The PDK used here is IHP SG13G2 with a modified .lib file: the timing, capacitance and power values were changed, while the .lef, .gds and wire RC files are unchanged. All results below are for the modified .lib, and differ from what the original PDK gives.

==> config.mk <==
export PLATFORM = ihp-sg13g2
export DESIGN_NAME = key_event_fifo
export DESIGN_NICKNAME = d
export VERILOG_FILES = /design/src/rtl/key_event_fifo_pkg.sv /design/src/rtl/key_event_fifo_sync_fifo.sv /design/src/rtl/key_event_fifo.sv
export SDC_FILE = /design/constraint.sdc
export NUM_CORES = 1
export LEC_CHECK = 0
export BUFFER_PORTS_ARGS = -buffer_cell sg13g2_buf_2
export CAP_MARGIN = 20
export CELL_PAD_IN_SITES_DETAIL_PLACEMENT = 0
export CELL_PAD_IN_SITES_GLOBAL_PLACEMENT = 1
export CORE_MARGIN = 20
export CORE_UTILIZATION = 43
export CTS_BUF_LIST = sg13g2_buf_2
export DETAILED_ROUTE_END_ITERATION = 7
export LIB_FILES = /design/modified/sg13g2_stdcell_typ_1p20V_25C.lib
export PLACE_DENSITY_LB_ADDON = 0.1
export SYNTH_ARGS = -nofsm -noshare
export SYNTH_HDL_FRONTEND = slang
export SYNTH_SLANG_ARGS = --single-unit
==> constraint.sdc <==
create_clock -name clk -period 1.4 [get_ports clk]
set_input_delay 0.14 -clock clk [delete_from_list [all_inputs] [get_ports clk]]
set_output_delay 0.14 -clock clk [all_outputs]
set_load 0.1 [all_outputs]
==> src/rtl/key_event_fifo_pkg.sv <==
// ============================================================================
// Module  : key_pkg
// Brief   : Shared constants and interrupt FSM state encoding for key_event_fifo.
// Revision: 1.0
// ============================================================================
`default_nettype none

package key_pkg;
    localparam int KEY_ENTRY_W   = 9;
    localparam int KEY_VALID_BIT = 63;

    typedef enum logic [1:0] {
        IDLE = 2'd0,
        REQ  = 2'd1,
        WAIT = 2'd2
    } irq_state_t;
endpackage

`default_nettype wire

==> src/rtl/key_event_fifo_sync_fifo.sv <==
// ============================================================================
// Module  : sync_fifo
// Brief   : Single-clock FIFO with registered read; a pop on a full FIFO frees
//           the slot for a same-cycle push.
// Revision: 1.0
// ============================================================================
`default_nettype none

module sync_fifo #(
    parameter int WIDTH = 9,
    parameter int DEPTH = 8,
    localparam int AW   = $clog2(DEPTH),
    localparam int CW   = AW + 1
) (
    input  logic             clk,
    input  logic             reset,
    input  logic             push,
    input  logic             pop,
    input  logic [WIDTH-1:0] din,
    output logic [WIDTH-1:0] dout,
    output logic             dout_valid,
    output logic             full,
    output logic             empty,
    output logic [CW-1:0]    count
);

    logic [WIDTH-1:0] mem [DEPTH];
    logic [AW-1:0]    wr_ptr;
    logic [AW-1:0]    rd_ptr;
    logic             do_push;
    logic             do_pop;

    assign full    = (count == CW'(DEPTH));
    assign empty   = (count == '0);
    assign do_pop  = pop && !empty;
    assign do_push = push && (!full || do_pop);

    always_ff @(posedge clk) begin
        if (do_push) begin
            mem[wr_ptr] <= din;
        end
    end

    // A pop on an empty FIFO clears the read register so the reader sees "no event".
    always_ff @(posedge clk or posedge reset) begin
        if (reset) begin
            wr_ptr     <= '0;
            rd_ptr     <= '0;
            count      <= '0;
            dout       <= '0;
            dout_valid <= 1'b0;
        end else begin
            if (do_push) begin
                wr_ptr <= wr_ptr + 1'b1;
            end
            if (pop) begin
                if (do_pop) begin
                    dout       <= mem[rd_ptr];
                    dout_valid <= 1'b1;
                    rd_ptr     <= rd_ptr + 1'b1;
                end else begin
                    dout       <= '0;
                    dout_valid <= 1'b0;
                end
            end
            count <= count + CW'(do_push) - CW'(do_pop);
        end
    end

endmodule

`default_nettype wire

==> src/rtl/key_event_fifo.sv <==
// ============================================================================
// Module  : key_event_fifo
// Brief   : Queues PS/2 key events for bus reads and raises an interrupt until
//           acknowledged. Optional release events via KEY_RELEASE_EVENT_EN.
// Revision: 1.0
// ============================================================================
`default_nettype none

module key_event_fifo #(
    parameter int         DEPTH  = 8,
    parameter logic [3:0] VECTOR = 4'd1
) (
    input  logic                     clk,
    input  logic                     reset,
    input  logic [7:0]               ascii_code,
    input  logic                     key_pressed,
    input  logic                     key_released,
    input  logic                     rd_en,
    output logic [63:0]              rd_data,
    output logic [3:0]               interrupt_vector,
    input  logic                     interrupt_ack,
    output logic [$clog2(DEPTH):0]   count,
    output logic                     overflow
);
    import key_pkg::*;

    logic                   press_d;
    logic                   rd_d;
    logic                   press_req;
    logic                   pop_req;
    logic                   push_req;
    logic [KEY_ENTRY_W-1:0] push_data;
    logic                   drop_release;
    logic [KEY_ENTRY_W-1:0] head;
    logic                   head_valid;
    logic                   fifo_full;
    logic                   fifo_empty;
    irq_state_t             irq_state;

    assign press_req = key_pressed && !press_d && (ascii_code != 8'd0);
    assign pop_req   = rd_en && !rd_d;

`ifdef KEY_RELEASE_EVENT_EN
    logic       release_d;
    logic [7:0] last_ascii;
    logic       release_req;

    assign release_req  = key_released && !release_d;
    assign push_req     = press_req || release_req;
    assign push_data    = press_req ? {1'b0, ascii_code} : {1'b1, last_ascii};
    // Only one entry can be written per cycle; the press wins.
    assign drop_release = press_req && release_req;

    always_ff @(posedge clk or posedge reset) begin
        if (reset) begin
            release_d  <= 1'b0;
            last_ascii <= 8'd0;
        end else begin
            release_d <= key_released;
            if (press_req) begin
                last_ascii <= ascii_code;
            end
        end
    end
`else
    logic unused_release;

    assign unused_release = key_released;
    assign push_req       = press_req;
    assign push_data      = {1'b0, ascii_code};
    assign drop_release   = 1'b0;
`endif

    always_ff @(posedge clk or posedge reset) begin
        if (reset) begin
            press_d  <= 1'b0;
            rd_d     <= 1'b0;
            overflow <= 1'b0;
        end else begin
            press_d <= key_pressed;
            rd_d    <= rd_en;
            if ((push_req && fifo_full && !pop_req) || drop_release) begin
                overflow <= 1'b1;
            end
        end
    end

    sync_fifo #(
        .WIDTH (KEY_ENTRY_W),
        .DEPTH (DEPTH)
    ) u_fifo (
        .clk        (clk),
        .reset      (reset),
        .push       (push_req),
        .pop        (pop_req),
        .din        (push_data),
        .dout       (head),
        .dout_valid (head_valid),
        .full       (fifo_full),
        .empty      (fifo_empty),
        .count      (count)
    );

    always_comb begin
        rd_data                  = '0;
        rd_data[KEY_ENTRY_W-1:0] = head;
        rd_data[KEY_VALID_BIT]   = head_valid;
    end

    // Once acknowledged, the request stays down until the queue has fully drained.
    always_ff @(posedge clk or posedge reset) begin
        if (reset) begin
            irq_state        <= IDLE;
            interrupt_vector <= 4'd0;
        end else begin
            case (irq_state)
                IDLE: begin
                    if (!fifo_empty) begin
                        irq_state        <= REQ;
                        interrupt_vector <= VECTOR;
                    end
                end
                REQ: begin
                    if (interrupt_ack) begin
                        irq_state        <= WAIT;
                        interrupt_vector <= 4'd0;
                    end
                end
                WAIT: begin
                    if (fifo_empty) begin
                        irq_state <= IDLE;
                    end
                end
                default: begin
                    irq_state        <= IDLE;
                    interrupt_vector <= 4'd0;
                end
            endcase
        end
    end

endmodule

`default_nettype wire

==> ihp-sg13g2_excerpts/config.mk <==
# Some lines of ihp-sg13g2/config.mk
# The design's config.mk overrides what is set with ?=.
export DONT_USE_CELLS += \
sg13g2_lgcp_1 \
sg13g2_sighold \
sg13g2_slgcp_1 \
sg13g2_dfrbp_2
export MIN_ROUTING_LAYER    ?= Metal2
export MAX_ROUTING_LAYER    ?= Metal5
==> ihp-sg13g2_excerpts/tech.lef <==
# Some lines of ihp-sg13g2/lef/sg13g2_tech.lef
LAYER Metal1
  TYPE ROUTING ;
  DIRECTION HORIZONTAL ;
  PITCH 0.42 ;
  WIDTH 0.16 ;
END Metal1
LAYER Metal2
  TYPE ROUTING ;
  DIRECTION VERTICAL ;
  PITCH 0.48 ;
  WIDTH 0.20 ;
END Metal2
LAYER Metal3
  TYPE ROUTING ;
  DIRECTION HORIZONTAL ;
  PITCH 0.42 ;
  WIDTH 0.20 ;
END Metal3
LAYER Metal4
  TYPE ROUTING ;
  DIRECTION VERTICAL ;
  PITCH 0.48 ;
  WIDTH 0.20 ;
END Metal4
LAYER Metal5
  TYPE ROUTING ;
  DIRECTION HORIZONTAL ;
  PITCH 0.42 ;
  WIDTH 0.20 ;
END Metal5
# Some lines of ihp-sg13g2/lef/sg13g2_stdcell.lef
SITE CoreSite
  CLASS CORE ;
  SIZE 0.48 BY 3.78 ;
END CoreSite
==> ihp-sg13g2_excerpts/setRC.tcl <==
# Some lines of ihp-sg13g2/setRC.tcl
# kohm/um and pF/um, for estimates until the routed wires are extracted.
set_layer_rc -layer Metal2 -resistance 2.53519E-03 -capacitance 1.69121E-04
set_layer_rc -layer Metal3 -resistance 1.54329E-03 -capacitance 1.82832E-04
set_layer_rc -layer Metal4 -resistance 6.31424E-04 -capacitance 1.66454E-04
set_layer_rc -layer Metal5 -resistance 6.84051E-04 -capacitance 8.57431E-05
set_wire_rc -signal -resistance 2.07259E-03 -capacitance 1.73072E-04
set_wire_rc -clock -resistance 2.48603E-03 -capacitance 1.44812E-04
==> ihp-sg13g2_excerpts/modified/cells.lib <==
/* modified .lib (not the original values) */
/* An excerpt, not the whole library; the values are the modified ones that the flow read. Cells:
   for some kinds of gate, the type with the most instances after synthesis (run 1). It also covers
   part of the worst setup path after layout (run 1). Delay tables are given for some arcs of that
   path, cut to the rows and columns near its slews and loads. Of an arc's conditions, only those
   that set its delay on the path are kept. The other tables are samples, cut to their first index
   points. Other cells, attributes and tables are omitted. */
/* /design/modified/sg13g2_stdcell_typ_1p20V_25C.lib (modified) */
library (sg13g2_stdcell_typ_1p20V_25C) {
  delay_model : table_lookup;
  capacitive_load_unit (1,pf);
  leakage_power_unit : "1pW";
  time_unit : "1ns";
  voltage_unit : "1V";
  nom_voltage : 1.2;
  power_lut_template (POWER_7x7ds1) {
    variable_1 : input_transition_time;
    variable_2 : total_output_net_capacitance;
  }
  lu_table_template (TIMING_DELAY_7x7ds1) {
    variable_1 : input_net_transition;
    variable_2 : total_output_net_capacitance;
  }
  power_lut_template (passive_POWER_7x1ds1) {
    variable_1 : input_transition_time;
  }
  cell (sg13g2_a221oi_1) {
    area : 14.5152;
    cell_leakage_power : 164.17;
    pin (Y) {
      direction : "output";
      function : "!((A1*A2)+(B1*B2)+C1)";
      timing () {
        related_pin : "A1";
        timing_sense : negative_unate;
        timing_type : combinational;
        cell_rise (TIMING_DELAY_7x7ds1) {
          index_1 ("0.0186, 0.0966, 0.174");
          index_2 ("0.001, 0.0234");
          values ( \
            "0.146302, 0.42107", \
            "0.185138, 0.462786", \
            "0.212091, 0.494232" \
          );
        }
      }
    }
    pin (A1) {
      direction : "input";
      capacitance : 0.00293688;
    }
    pin (A2) {
      direction : "input";
      capacitance : 0.00297245;
    }
    pin (B1) {
      direction : "input";
      capacitance : 0.00289528;
    }
    pin (B2) {
      direction : "input";
      capacitance : 0.00299038;
    }
    pin (C1) {
      direction : "input";
      capacitance : 0.00282734;
    }
  }
  cell (sg13g2_and3_1) {
    area : 12.7008;
    cell_leakage_power : 239.059;
    pin (X) {
      direction : "output";
      function : "(A*B*C)";
    }
    pin (A) {
      direction : "input";
      capacitance : 0.00294144;
    }
    pin (B) {
      direction : "input";
      capacitance : 0.00291672;
    }
    pin (C) {
      direction : "input";
      capacitance : 0.00292608;
    }
  }
  cell (sg13g2_and3_2) {
    area : 12.7008;
    pin (X) {
      direction : "output";
      function : "(A*B*C)";
      timing () {
        related_pin : "C";
        timing_sense : positive_unate;
        timing_type : combinational;
        cell_fall (TIMING_DELAY_7x7ds1) {
          index_1 ("0.0186, 0.0966");
          index_2 ("0.001, 0.0468");
          values ( \
            "0.118035, 0.214557", \
            "0.176924, 0.274507" \
          );
        }
      }
    }
    pin (A) {
      direction : "input";
      capacitance : 0.00296317;
    }
    pin (B) {
      direction : "input";
      capacitance : 0.00292779;
    }
    pin (C) {
      direction : "input";
      capacitance : 0.00293229;
    }
  }
  cell (sg13g2_buf_1) {
    area : 7.2576;
    cell_leakage_power : 121.349;
    pin (X) {
      direction : "output";
      function : "A";
      timing () {
        related_pin : "A";
        timing_sense : positive_unate;
        timing_type : combinational;
        cell_fall (TIMING_DELAY_7x7ds1) {
          index_1 ("0.0186, 0.0966");
          index_2 ("0.0234, 0.039");
          values ( \
            "0.0873917, 0.115647", \
            "0.11513, 0.143439" \
          );
        }
      }
      internal_power () {
        related_pin : "A";
        rise_power (POWER_7x7ds1) {
          index_1 ("0.0186, 0.0966, 0.174");
          index_2 ("0.001, 0.0234, 0.039");
          values ( \
            "0.00720017, 0.00771677, 0.0077035", \
            "0.00685824, 0.00728168, 0.00737845", \
            "0.00690611, 0.00721674, 0.0072276" \
          );
        }
      }
    }
    pin (A) {
      direction : "input";
      capacitance : 0.00255763;
    }
  }
  cell (sg13g2_dfrbpq_1) {
    area : 48.9888;
    cell_leakage_power : 627.935;
    pin (Q) {
      direction : "output";
      function : "IQ";
      timing () {
        related_pin : "CLK";
        timing_sense : non_unate;
        timing_type : rising_edge;
        cell_fall (TIMING_DELAY_7x7ds1) {
          index_1 ("0.0186, 0.0966");
          index_2 ("0.001, 0.0234");
          values ( \
            "0.180513, 0.244668", \
            "0.224516, 0.288818" \
          );
        }
      }
    }
    pin (CLK) {
      direction : "input";
      capacitance : 0.00282507;
      internal_power () {
        rise_power (passive_POWER_7x1ds1) {
          index_1 ("0.0186, 0.0966");
          values ( \
            "0.0121515, 0.0117266" \
          );
        }
      }
    }
    pin (D) {
      direction : "input";
      capacitance : 0.00144801;
    }
    pin (RESET_B) {
      direction : "input";
      capacitance : 0.00518839;
    }
    ff (IQ,IQN) {
      clear : "RESET_B'";
      clocked_on : "CLK";
      next_state : "D";
    }
  }
  cell (sg13g2_inv_1) {
    area : 5.4432;
    cell_leakage_power : 65.5233;
    pin (Y) {
      direction : "output";
      function : "!(A)";
      timing () {
        related_pin : "A";
        timing_sense : negative_unate;
        timing_type : combinational;
        cell_rise (TIMING_DELAY_7x7ds1) {
          index_1 ("0.0186, 0.0966, 0.174");
          index_2 ("0.001, 0.0234, 0.039");
          values ( \
            "0.0207703, 0.0857459, 0.129418", \
            "0.0402317, 0.128653, 0.174065", \
            "0.0499539, 0.16264, 0.213349" \
          );
        }
      }
    }
    pin (A) {
      direction : "input";
      capacitance : 0.00349829;
    }
  }
  cell (sg13g2_mux2_1) {
    area : 18.144;
    cell_leakage_power : 371.972;
    pin (X) {
      direction : "output";
      function : "(!S*A0)+(S*A1)";
      timing () {
        related_pin : "S";
        timing_sense : negative_unate;
        timing_type : combinational;
        when : "(A0 * !A1)";
        cell_fall (TIMING_DELAY_7x7ds1) {
          index_1 ("0.0186, 0.0966");
          index_2 ("0.001, 0.0234");
          values ( \
            "0.174645, 0.257902", \
            "0.21671, 0.299876" \
          );
        }
      }
      internal_power () {
        related_pin : "S";
        rise_power (POWER_7x7ds1) {
          index_1 ("0.0186, 0.0966");
          index_2 ("0.001, 0.0234, 0.039");
          values ( \
            "0.0117998, 0.0122946, 0.0123303", \
            "0.0116811, 0.0121507, 0.0122267" \
          );
        }
      }
    }
    pin (A0) {
      direction : "input";
      capacitance : 0.0025303;
    }
    pin (A1) {
      direction : "input";
      capacitance : 0.002625;
    }
    pin (S) {
      direction : "input";
      capacitance : 0.00459578;
    }
  }
  cell (sg13g2_nand2_1) {
    area : 7.2576;
    cell_leakage_power : 99.9321;
    pin (Y) {
      direction : "output";
      function : "!(A*B)";
    }
    pin (A) {
      direction : "input";
      capacitance : 0.00366513;
    }
    pin (B) {
      direction : "input";
      capacitance : 0.00378221;
    }
  }
  cell (sg13g2_nand2b_1) {
    area : 9.072;
    pin (Y) {
      direction : "output";
      function : "!(!A_N*B)";
      timing () {
        related_pin : "A_N";
        timing_sense : positive_unate;
        timing_type : combinational;
        cell_fall (TIMING_DELAY_7x7ds1) {
          index_1 ("0.0186, 0.0966");
          index_2 ("0.001, 0.0234");
          values ( \
            "0.0839514, 0.212639", \
            "0.12711, 0.256593" \
          );
        }
      }
    }
    pin (A_N) {
      direction : "input";
      capacitance : 0.00284757;
    }
    pin (B) {
      direction : "input";
      capacitance : 0.00384222;
    }
  }
  cell (sg13g2_nor2_1) {
    area : 7.2576;
    cell_leakage_power : 97.8497;
    pin (Y) {
      direction : "output";
      function : "!(A+B)";
    }
    pin (A) {
      direction : "input";
      capacitance : 0.00319271;
    }
    pin (B) {
      direction : "input";
      capacitance : 0.00306501;
    }
  }
  cell (sg13g2_nor4_2) {
    area : 21.7728;
    pin (Y) {
      direction : "output";
      function : "!(A+B+C+D)";
      timing () {
        related_pin : "A";
        timing_sense : negative_unate;
        timing_type : combinational;
        cell_rise (TIMING_DELAY_7x7ds1) {
          index_1 ("0.0186, 0.0966, 0.174");
          index_2 ("0.001, 0.0468");
          values ( \
            "0.105644, 0.366808", \
            "0.129827, 0.391514", \
            "0.145648, 0.410071" \
          );
        }
      }
    }
    pin (A) {
      direction : "input";
      capacitance : 0.00604682;
    }
    pin (B) {
      direction : "input";
      capacitance : 0.00600302;
    }
    pin (C) {
      direction : "input";
      capacitance : 0.00595566;
    }
    pin (D) {
      direction : "input";
      capacitance : 0.00581067;
    }
  }
  cell (sg13g2_o21ai_1) {
    area : 9.072;
    cell_leakage_power : 182.362;
    pin (Y) {
      direction : "output";
      function : "!((A1+A2)*B1)";
      timing () {
        related_pin : "A1";
        timing_sense : negative_unate;
        timing_type : combinational;
        cell_rise (TIMING_DELAY_7x7ds1) {
          index_1 ("0.0186, 0.0966");
          index_2 ("0.001, 0.0234, 0.039");
          values ( \
            "0.0528048, 0.176665, 0.261477", \
            "0.0753252, 0.202265, 0.287301" \
          );
        }
      }
    }
    pin (A1) {
      direction : "input";
      capacitance : 0.00350641;
    }
    pin (A2) {
      direction : "input";
      capacitance : 0.00347422;
    }
    pin (B1) {
      direction : "input";
      capacitance : 0.00333802;
    }
  }
  cell (sg13g2_or4_1) {
    area : 14.5152;
    cell_leakage_power : 248.218;
    pin (X) {
      direction : "output";
      function : "(A+B+C+D)";
      timing () {
        related_pin : "A";
        timing_sense : positive_unate;
        timing_type : combinational;
        cell_rise (TIMING_DELAY_7x7ds1) {
          index_1 ("0.0186, 0.0966, 0.174");
          index_2 ("0.001, 0.0234, 0.039");
          values ( \
            "0.102676, 0.20853, 0.275692", \
            "0.168158, 0.273779, 0.340963", \
            "0.213406, 0.320905, 0.387845" \
          );
        }
      }
    }
    pin (A) {
      direction : "input";
      capacitance : 0.00307954;
    }
    pin (B) {
      direction : "input";
      capacitance : 0.00297161;
    }
    pin (C) {
      direction : "input";
      capacitance : 0.00293262;
    }
    pin (D) {
      direction : "input";
      capacitance : 0.00283493;
    }
  }
  cell (sg13g2_tiehi) {
    area : 7.2576;
    cell_leakage_power : 58.6468;
    pin (L_HI) {
      direction : "output";
      function : "1";
    }
  }
  cell (sg13g2_xnor2_1) {
    area : 14.5152;
    cell_leakage_power : 331.104;
    pin (Y) {
      direction : "output";
      function : "!(A^B)";
      timing () {
        related_pin : "A";
        timing_sense : non_unate;
        timing_type : combinational;
        cell_rise (TIMING_DELAY_7x7ds1) {
          index_1 ("0.0186, 0.0966, 0.174");
          index_2 ("0.001, 0.0234, 0.039");
          values ( \
            "0.0527642, 0.180823, 0.268057", \
            "0.0794797, 0.212026, 0.299613", \
            "0.0960758, 0.238976, 0.32732" \
          );
        }
      }
    }
    pin (A) {
      direction : "input";
      capacitance : 0.00742076;
    }
    pin (B) {
      direction : "input";
      capacitance : 0.00671657;
    }
  }
}
# results with the modified .lib
== After elaboration in Yosys (flattened, before gate mapping) ==
Memories as Yosys holds them, arrays and structs flattened.
Index checks and enable logic that the tools add are counted.

* $add $sub $neg: 4
* Equal/unequal tests: 6
* Mux-type cells: 11
* Bitwise operators: 1
* Reductions and logical operators: 19

{| class="wikitable"
|+ Operator list
! kind !! count
|-
| 4-bit one-hot mux with 3 select lines || 1
|-
| 9-bit 2-to-1 mux || 1
|-
| 4-bit 2-to-1 mux || 2
|-
| 8-bit nonzero test || 1
|-
| 1-bit logical AND || 7
|-
| 3-bit by 1-bit adder with 3-bit output (second input constant) || 2
|-
| 2-bit 2-to-1 mux || 3
|-
| 2-bit != test (second input constant) || 3
|-
| 2-bit one-hot mux with 3 select lines || 1
|-
| 3-bit AND reduction || 2
|-
| 1-bit zero test || 5
|-
| 4-bit by 1-bit adder with 4-bit output || 1
|-
| 4-bit == test (second input constant) || 1
|-
| 4-bit zero test || 1
|-
| 4-bit by 1-bit subtractor with 4-bit output || 1
|-
| 1-bit 2-to-1 mux || 3
|-
| 2-bit by 1-bit == test with 1-bit output (second input constant) || 1
|-
| 2-bit == test (second input constant) || 1
|-
| 2-bit zero test || 1
|-
| 2-bit AND reduction || 1
|-
| 1-bit logical OR || 1
|-
| 1-bit inverter || 1
|}

* Flip-flop bits (word level): 29
* Memory bits (writable): 64
* Input bits: 14
* Memories: 1

{| class="wikitable"
|+ Memory list
! name !! depth !! width !! read ports !! clocked after Yosys merged registers in !! write ports !! line !! text
|-
| u_fifo.mem || 8 || 8 || 1 || 0 || 1 || key_event_fifo_sync_fifo.sv:27 || <nowiki>logic [WIDTH-1:0] mem [DEPTH];</nowiki>
|}

== Depth between registers and ports, before layout ==
Gate-level depths: netlist (run 1).

* Depth after elaboration: 7
* Mapped depth: 7

== Modules after synthesis ==
From an unflattened synthesis (run 1), not the netlist that was laid out.

* Cell total of the unflattened synthesis: 430
* Area total of the unflattened synthesis: 8690.9 µm²

{| class="wikitable"
|+ Modules (own cells, without submodules)
! module !! times used !! cells an instance !! area each (µm²) !! sequential area each (µm²)
|-
| sync_fifo || 1 || 346 || 7780.1 || 4507.0
|-
| key_event_fifo || 1 || 84 || 910.8 || 293.9
|}

== Worst setup path after synthesis (run 1) ==
Ideal clock, no wire load.

* Path kind: reg-to-reg
* From: register u_fifo.count[1]
* To: memory u_fifo.mem[5][0] in the netlist's numbering
* Setup time: 146 ps
* Arrival time: 1605 ps
* Slack: -351 ps
* Stages on the path, launching flop included: 6
* Path buffers: 1
* Period minus slack after synthesis: 1751 ps
* Cells stage by stage: dfrbpq_1 nor3_1 and3_1 buf_4 nor4_2 mux2_1

* Cells in the longest elaborated chain, start to end: 7
* Elaborated cells on any way between the ends: 9
* Classes of those cells: eq/ne (1); mux (2); reduce/logical (6)

{| class="wikitable"
|+ Ends and longest elaborated chain
! item !! line !! text
|-
| from (decl) || key_event_fifo_sync_fifo.sv:24 || <nowiki>output logic [CW-1:0] count</nowiki>
|-
| from (signal assigned) || key_event_fifo_sync_fifo.sv:66 || <nowiki>count <= count + CW'(do_push) - CW'(do_pop);</nowiki>
|-
| 4-bit zero test || key_event_fifo_sync_fifo.sv:34 || <nowiki>assign empty = (count == '0);</nowiki>
|-
| 1-bit zero test || key_event_fifo_sync_fifo.sv:35 || <nowiki>assign do_pop = pop && !empty;</nowiki>
|-
| 1-bit logical AND || key_event_fifo_sync_fifo.sv:35 ||
|-
| 1-bit logical OR * || key_event_fifo_sync_fifo.sv:36 || <nowiki>assign do_push = push && (!full || do_pop);</nowiki>
|-
| 1-bit logical AND * || key_event_fifo_sync_fifo.sv:36 ||
|-
| 1-bit 2-to-1 mux * || key_event_fifo_sync_fifo.sv:39 || <nowiki>if (do_push) begin</nowiki>
|-
| 1-bit 2-to-1 mux (not written as such) * || key_event_fifo_sync_fifo.sv:40 || <nowiki>mem[wr_ptr] <= din;</nowiki>
|-
| to (decl) || key_event_fifo_sync_fifo.sv:27 ||
|}

Mark *: on every way between the ends. The rest lies on a longest branch, timed or not.

== Final worst setup path (run 1) ==
* From: register rd_d
* To: memory u_fifo.mem[6][5] in the netlist's numbering

* Cells in the longest elaborated chain, start to end: 7

{| class="wikitable"
|+ Ends and longest elaborated chain
! item !! line !! text
|-
| from (decl) || key_event_fifo.sv:28 || <nowiki>logic rd_d;</nowiki>
|-
| from (signal assigned) || key_event_fifo.sv:81 || <nowiki>rd_d <= rd_en;</nowiki>
|-
| 1-bit zero test || key_event_fifo.sv:41 || <nowiki>assign pop_req = rd_en && !rd_d;</nowiki>
|-
| 1-bit logical AND || key_event_fifo.sv:41 ||
|-
| 1-bit logical AND || key_event_fifo_sync_fifo.sv:35 ||
|-
| 1-bit logical OR || key_event_fifo_sync_fifo.sv:36 ||
|-
| 1-bit logical AND || key_event_fifo_sync_fifo.sv:36 ||
|-
| 1-bit 2-to-1 mux || key_event_fifo_sync_fifo.sv:39 ||
|-
| 1-bit 2-to-1 mux (not written as such) || key_event_fifo_sync_fifo.sv:40 ||
|}

Every way passes these cells.

== The excerpt's cells in the synthesized netlist (run 1) ==
{| class="wikitable"
|+ Instances and area
! cell type !! count !! area of all instances (µm²)
|-
| dfrbpq_1 || 89 || 4360.0
|-
| buf_1 || 66 || 479.0
|-
| mux2_1 || 64 || 1161.2
|-
| o21ai_1 || 20 || 181.4
|-
| nand2_1 || 14 || 101.6
|-
| nand2b_1 || 12 || 108.9
|-
| inv_1 || 7 || 38.1
|-
| xnor2_1 || 6 || 87.1
|-
| nor2_1 || 6 || 43.5
|-
| nor4_2 || 4 || 87.1
|-
| a221oi_1 || 4 || 58.1
|-
| or4_1 || 3 || 43.5
|-
| and3_1 || 2 || 25.4
|-
| tiehi || 1 || 7.3
|-
| types not in the excerpt (21) || 67 || 1153.9
|-
| total || 365 || 7936.1
|}

== Slew, load and delay along the final worst setup path (run 1) ==
Loads are pin plus wire capacitance. Wire resistance can move a delay away from a plain table lookup.

* Path kind: reg-to-reg
* Clock arrival at the launching flip-flop: 0.2727 ns

{| class="wikitable"
|+ Arc by arc
! cell type !! arc !! edges !! input wire delay (ns) !! input transition (ns) !! fanout !! output load (pF) !! arc delay (ns) !! output arrival (ns)
|-
| dfrbpq_1 || CLK to Q || rise to fall || 0.0000 || 0.0622 || 3 || 0.0144 || 0.2435 || 0.5162
|-
| nand2b_1 || A_N to Y || fall to fall || 0.0002 || 0.0613 || 2 || 0.0067 || 0.1406 || 0.6569
|-
| and3_2 || C to X || fall to fall || 0.0001 || 0.0704 || 3 || 0.0183 || 0.1937 || 0.8507
|-
| buf_1 || A to X || fall to fall || 0.0002 || 0.0637 || 4 || 0.0252 || 0.1065 || 0.9574
|-
| nor4_2 || A to Y || fall to rise || 0.0004 || 0.0684 || 1 || 0.0052 || 0.1452 || 1.1031
|-
| buf_4 || A to X || rise to rise || 0.0000 || 0.1020 || 8 || 0.0837 || 0.1478 || 1.2510
|-
| mux2_1 || S to X || rise to fall || 0.0007 || 0.0801 || 1 || 0.0050 || 0.2228 || 1.4744
|}

* Arrival time: 1.4745 ns
* Data required time: 1.5300 ns
* Slack: 0.0555 ns

# results with the modified .lib
==> results of run 1 <==
[worst reg2reg max path, delay by kind of cell (launching register included)]
family	cells	stage delay (ns)
mux	1	0.22
flops	1	0.24
buf+inv	2	0.26
simple gates	3	0.48
[cells by family after synthesis]
group / count (synthesis) / synth area share
flops: 89 / 0.549
buf+inv: 83 / 0.0791
mux: 80 / 0.223
simple gates: 72 / 0.0921
compound gates: 32 / 0.0416
xor+xnor: 7 / 0.0128
other cells: 2 / 0.00183
[per-stage QoR]
| stage | util | std cells | worst slack (ns) |
|---|---|---|---|
| 2_1_floorplan | - | 485 | -0.0592 |
| 3_3_place_gp | 0.497 | 480 | 0.0260 |
| 3_5_place_dp | 0.497 | 480 | 0.00182 |
| 4_1_cts | 0.511 | 506 | 0.00469 |
| 5_1_grt | 0.517 | 516 | 0.00146 |
| 6_report | 0.517 | 516 | 0.0555 |
[state kept, by name, indices dropped and copies added (netlist names), 2 cells and up]
name	count
u_fifo.count	4
u_fifo.dout	8
u_fifo.mem	64
irq_state	2
u_fifo.wr_ptr	3
u_fifo.rd_ptr	3
[area by class of cell]
type / instances / area [µm²]
fillers: 1001 / 8660
flip-flops and latches: 89 / 4370
clock buffers: 24 / 218
inverters: 8 / 45.4
tie cells: 122 / 885
multi-input cells: 191 / 2950
repair buffers: 82 / 782
[repair_timing]
action / in CTS / in global routing
setup buffers: 0 / 10
pin swaps: 1 / 3
hold buffers: 2 / 0
gates resized for setup: 1 / 6
hold endpoints to repair: 2 / 0
endpoints found under the setup margin: 11 / 40
[routing by layer]
layer / share of wire / wire (µm) / vias to the layer above / GRT usage
Metal5: 0 / 0 / - / 0
Metal4: 0.010 / 148 / 0 / 0
Metal3: 0.46 / 6760 / 33 / 0.110
Metal2: 0.53 / 7780 / 1265 / 0.154
Metal1: - / - / 1500 / -
[cells in the mapped netlist]
| cell type | n | share of area |
|---|---|---|
| a21o_1 | 3 | 0.0048 |
| a21oi_1 | 3 | 0.0034 |
| a21oi_2 | 1 | 0.0018 |
| a221oi_1 | 4 | 0.0073 |
| a22oi_1 | 1 | 0.0014 |
| and2_1 | 1 | 0.0011 |
| and2_2 | 1 | 0.0014 |
| and3_1 | 2 | 0.0032 |
| and4_1 | 1 | 0.0018 |
| buf_1 | 66 | 0.060 |
| buf_2 | 5 | 0.0057 |
| buf_4 | 4 | 0.0073 |
| dfrbpq_1 | 89 | 0.55 |
| inv_1 | 7 | 0.0048 |
| inv_2 | 1 | 0.00091 |
| mux2_1 | 64 | 0.15 |
| mux4_1 | 16 | 0.077 |
| nand2_1 | 14 | 0.013 |
| nand2_2 | 1 | 0.0014 |
| nand2b_1 | 12 | 0.014 |
| nand3_1 | 8 | 0.0091 |
| nand3b_1 | 3 | 0.0048 |
| nand4_1 | 2 | 0.0027 |
| nor2_1 | 6 | 0.0055 |
| nor2b_1 | 2 | 0.0023 |
| nor3_1 | 5 | 0.0057 |
| nor4_1 | 5 | 0.0069 |
| nor4_2 | 4 | 0.011 |
| o21ai_1 | 20 | 0.023 |
| or3_1 | 2 | 0.0032 |
| or4_1 | 3 | 0.0055 |
| tiehi | 1 | 0.00091 |
| tielo | 1 | 0.00091 |
| xnor2_1 | 6 | 0.011 |
| xor2_1 | 1 | 0.0018 |
[worst min-delay path by stage]
stage,start,endpoint,slack (ns),cells past startpoint
final,interrupt_ack,irq_state[1],0.09,3
after detailed placement,key_pressed,press_d,0.25,1
after global routing,interrupt_ack,irq_state[1],0.05,3
after global placement,key_pressed,press_d,0.25,1
after floorplan,key_pressed,press_d,0.18,0
after CTS,interrupt_ack,irq_state[1],0.07,3
[power breakdown]
part / internal, mW / switching, mW / total, mW
clock: 0.419 / 0.572 / 0.992
sequential: 5.54 / 0.471 / 6.01
combinational: 1.99 / 1.84 / 3.83
==> impl_results.md, run 1 <==
* Status: finished, violations left
* Failing checks: fanout limit
* Critical path buffers and inverters at 2
* Clock tree buffer depth at 2
* Pin count of the biggest net entering global routing at 17
* Fmax at 744 MHz
* WP depth at 6
* Die Width at about 180 µm
* Reg2reg path depth at 6
* Hold Path Class: in -> reg
* Critical path class: reg -> reg
* Overall Global Routing Usage at 0.0648
* Final Wtd Congestion at 0.511
* Initial DRT Pass Iterations at 4
* Initial Utilization at 0.443
* Worst-Skew Late Latency at approximately 0.28 ns
* DP HPWL at 10800 µm
* Worst setup path endpoint: u_fifo.mem[6][5]
* Worst setup path start: rd_d
* Final Hold Violating Endpoints at 0
* Arrival time worst endpoint at 1.47 ns
* Global route overflow at 0
* Area growth from synthesis to layout at 16.6%
* DR WL/cell at 28.5 µm
* Gate Count Post-Synth at between 300 and 400
* Vias per Instance at 5.42
* Max_cap viols at 0
* Worst-path clk slew at 0.06 ns
* Critical R2R Capture: u_fifo.mem[6][5]
* Via count at about 2800
* Most common cell after layout, fill and taps aside: dfrbpq_1
* Initial antenna violation count at 0
* Initial DRC Count at 82
* Part of the Yosys area used for sequential elements at 0.549
* Vias in the first global route at about 3100
* Placeable Area at approximately 0.018 mm²
* CP Cell Sequence: nand2b_1 > and3_2 > buf_1 > nor4_2 > buf_4 > mux2_1
* # setup viols final at 0
* Worst setup SP type: flop
* Setup Skew at approximately 0.011 ns
* CP required at 1.53 ns
* Most frequent cells in the layout: dfrbpq_1, mux2_1, tiehi
* VDD IR max at ~8700 µV
* Port bufs at 27
* Hold Slack at 0.0888 ns
* Tap Cells at 0
* CTS tree: built
* Crit path max fanout at 8
* Post-route DRC at 0
* Crit. End Element: flop
* Synth cell types at 35
* Max incr delay on CP at 0.24 ns
* Max-fanout violation count at 1
* Setup TNS at 0 ns
* Minimum clock period at roughly 1.3 ns
* Nets@finish at 525
* Synth Warn # at 1
* H-tree levels at 4
* Leakage at 618 nW
* Die area at a little over 0.03 mm²
* Flip-flop and latch count after synthesis at 89
* Avg Cell Area, Syn at 21.7 µm²
* Layout cell share with drive strength beyond 1 at 0.161
* Clock root cell: buf_2
* Mapped Area at 0.00794 mm²
* Critical-path top delay cell: dfrbpq_1
* Pwr Total at 10.8 mW
* Unrepaired setup endpoints after global routing: no
* Total power per unit cell area at 1170 mW/mm²
* Reg2reg start: rd_d
* Vert. Die Dim at about 180 µm
* Number of buffers created by CTS at 17
* CP delay by family, top: simple AND/OR/NAND/NOR gates
* DRT antenna net count at 0
* Final wirelength at about 15000 µm
* Tightest Pin Transition at 0.304 ns
* # diodes at 0
* IO Pins at 87
* Cell area after layout at 0.00925 mm²
* First-pass GRT wire length at 22000 µm
* Reg2reg setup slack at 0.06 ns
* Final worst-path cycle share at 0.960
* Cell Area, Placed at 0.00890 mm²
* Slew headroom at 0.879
* Site row count at 35
* Max Slew Vio Count at 0
* Clk sinks at 89
(Power assumes the default switching activity.)
==> inputs of run 2 (changes only) <==
Clock period 1.4 ns to 1.23 ns, I/O delays scaled along.
# results with the modified .lib
==> run 2 against run 1 <==
  * The run ends with fanout limit, setup timing unresolved
  * Final cell count rose by 7.2%
  * Clock power rose by 14%
  * Critical path depth rose by 6
  * Sequential share of layout area fell by 1.8 points
  * Global-route usage rose by 0.054 points
==> impl_results.md, run 2 (synthesis gave the netlist of run 1 again) <==
* CP Cell Sequence: nand3b_1 > buf_2 > buf_1 > buf_1 > buf_1 > buf_1 > buf_1 > buf_1 > buf_1 > buf_1 > nor4_2 > xor2_1 (was nand2b_1 > and3_2 > buf_1 > nor4_2 > buf_4 > mux2_1)
* Overall Global Routing Usage at 0.0653 (was 0.0648)
* Non-Filler Instances at 553 (was 516)
* Max incr delay on CP at 0.28 ns (was 0.24 ns)
* Crit. End Element: flop (unchanged)
* Max_cap viols at 0 (unchanged)
* Most frequent cells in the layout: dfrbpq_1, buf_1, mux2_1, tiehi, tielo (was dfrbpq_1, mux2_1, tiehi)
* Final worst-path cycle share at 1.09 (was 0.960)
* Critical R2R Capture: u_fifo.wr_ptr[2] (was u_fifo.mem[6][5])
* Unrepaired setup endpoints after global routing: yes (was no)
* Die Width at 176 µm (unchanged)
* DRT antenna net count at 0 (unchanged)
* Routed Metal4 length at 220 µm (was 148 µm)
* Max-fanout violation count at 1 (unchanged)
* Final Hold Violating Endpoints at 0 (unchanged)
* Final Wtd Congestion at 0.538 (was 0.511)
* DR WL/cell at 27.5 µm (was 28.5 µm)
* Arrival time worst endpoint at 1.48 ns (was 1.47 ns)
* Critical path class: reg -> reg (unchanged)
* Tap Cells at 0 (unchanged)
* Clock tree buffer depth at 2 (unchanged)
* Critical-path top delay cell: dfrbpq_1 (unchanged)
* Crit path max fanout at 4 (was 8)
* WHS Path Cells at 3 (unchanged)
* Clk sinks at 89 (unchanged)
* Minimum clock period at 1.34 ns (about the same)
* Placeable Area at 0.0179 mm² (unchanged)
* Nets@finish at 562 (was 525)
* Post-route DRC at 0 (unchanged)
* Worst-path clk slew at 0.06 ns (about the same)
* First-pass GRT wire length at 22300 µm (was 22000 µm)
* Initial antenna violation count at 0 (unchanged)
* Placed cell count at 505 (was 480)
* Most frequent cell on the critical path: buf_1
* Pin count of the biggest net entering global routing at 17 (unchanged)
* # diodes at 0 (unchanged)
* Metal2 WL at 7940 µm (was 7780 µm)
* Max reg flops at 64 (unchanged)
* Number of buffers created by CTS at 17 (unchanged)
* Vias per Instance at 5.46 (was 5.42)
* Most common cell after layout, fill and taps aside: dfrbpq_1 (unchanged)
* Leakage at 604 nW (was 618 nW)
* CTS tree: built (unchanged)
* Dpl ws at -0.0796 ns (was 0.00182 ns)
* Layout cell share with drive strength beyond 1 at 0.163 (was 0.161)
* Port bufs at 27 (unchanged)
* Util after Layout at 0.537 (was 0.517)
* Final worst setup slack at -0.110 ns (was 0.0555 ns)
* Hold Path Class: in -> reg (unchanged)
* Clock root cell: buf_2 (unchanged)
* # setup viols final at 55 (was 0)
* Tightest Pin Transition at 0.261 ns (was 0.304 ns)
* Fmax at 746 MHz (was 744 MHz)
* Initial DRT Pass Iterations at 4 (unchanged)
* Global route overflow at 0 (unchanged)
* Critical path buffers and inverters at 9 (was 2)
* WP depth at 12 (was 6)
* H-tree levels at 4 (unchanged)
* Worst-Skew Late Latency at 0.28 ns (about the same)
* Routed wl Metal3 at 7040 µm (was 6760 µm)
* Reg2reg setup slack at -0.11 ns (was 0.06 ns)
* Reg with most FFs: u_fifo.mem (unchanged)
* DP HPWL at 11300 µm (was 10800 µm)
* Site row count at 35 (unchanged)
* Vert. Die Dim at 176 µm (unchanged)
* CP delay by family, top: buffers and inverters (was simple AND/OR/NAND/NOR gates)
* Initial DRC Count at 116 (was 82)
* VDD IR max at 11200 µV (was 8700 µV)
* Setup Skew at 0.00777 ns (was 0.0110 ns)
* Pwr Total at 12.4 mW (was 10.8 mW)
* IO Pins at 87 (unchanged)
* Max Slew Vio Count at 0 (unchanged)
* Final wirelength at 15200 µm (was 14700 µm)
* Die area at 0.0309 mm² (unchanged)
* CP required at 1.37 ns (was 1.53 ns)
* Top Registers: u_fifo.mem (64), u_fifo.dout (8), u_fifo.count (4) (unchanged)
* Via count at 3018 (was 2798)
* Total power per unit cell area at 1290 mW/mm² (was 1170 mW/mm²)
* Failing checks: fanout limit, setup timing (was fanout limit)
* Worst setup path endpoint: u_fifo.wr_ptr[2] (was u_fifo.mem[6][5])
* Initial Utilization at 0.443 (unchanged)
* Worst setup SP type: flop (unchanged)
* Vias in the first global route at 3156 (was 3068)
* Area growth from synthesis to layout at 21.1% (was 16.6%)
* Slew headroom at 0.896 (was 0.879)
* Worst setup path start: u_fifo.wr_ptr[0] (was rd_d)
* Reg2reg start: u_fifo.wr_ptr[0] (was rd_d)
* Status: finished, violations left (unchanged)
* Reg2reg path depth at 12 (was 6)
## run 2: changes by cell type in the layout (fill, tap and decap cells not counted), moves of 2 or more
cell | previous run | this run
nor4_1 | 5 | 2
buf_1 | 38 | 71
nor4_2 | 4 | 7
nor2_1 | 6 | 4
nor2_2 | 0 | 2
buf_2 | 54 | 56
buf_4 | 9 | 7
buf_8 | 3 | 7
## run 2: worst min-delay path by stage
stage                   from            to
6_report       interrupt_ack  irq_state[1]
5_1_grt        interrupt_ack  irq_state[1]
4_1_cts        interrupt_ack  irq_state[1]
3_5_place_dp           rd_en          rd_d
3_3_place_gp     key_pressed       press_d
2_1_floorplan    key_pressed       press_d
## run 2: routing by layer
layer | vias up | track usage | share of wire
Metal1 | 1574 | - | -
Metal2 | 1420 | 0.155 | 0.52
Metal3 | 24 | 0.111 | 0.46
Metal4 | 0 | 0 | 0.014
Metal5 | - | 0 | 0
## run 2: what timing repair did
action | 4_1_cts | 5_1_grt
setup endpoints to repair | 50 | 70
gates resized for setup | 5 | 9
pin swaps | 13 | 10
hold buffers | 2 | 0
setup buffers | 13 | 9
hold endpoints to repair | 2 | 0
## run 2: area by class of cell
cell class                 instances  area, µm²
clock buffer                      24        218
sequential                        89       4370
multi-input combinational        191       2990
timing repair buffer             119       1100
tie                              122        885
fill                             971       8300
inverter                           8       45.4
## run 2: power by group
group | total (mW) | internal (mW) | switching [mW]
Combinational | 4.54 | 2.32 | 2.22
Clock | 1.13 | 0.477 | 0.654
Sequential | 6.76 | 6.30 | 0.466
Total | 12.4 | 9.09 | 3.34
## run 2: worst register-to-register path: cells and delay by family, from the launching register on
family	cells	stage delay, ns
buffers and inverters	9	0.52
AND/OR/NAND/NOR	2	0.29
flip-flops	1	0.28
XOR/XNOR	1	0.12
## run 2: through the flow
step,instance area [µm²],setup TNS (ns),hold WS (ns)
after detailed placement,9120,-3.20,0.285
after global routing,9610,-9.57,0.0234
final,9610,-3.20,0.0493
after floorplan,8820,-10.72,0.161
after CTS,9480,-1.83,0.0357
after global placement,9120,-2.82,0.283
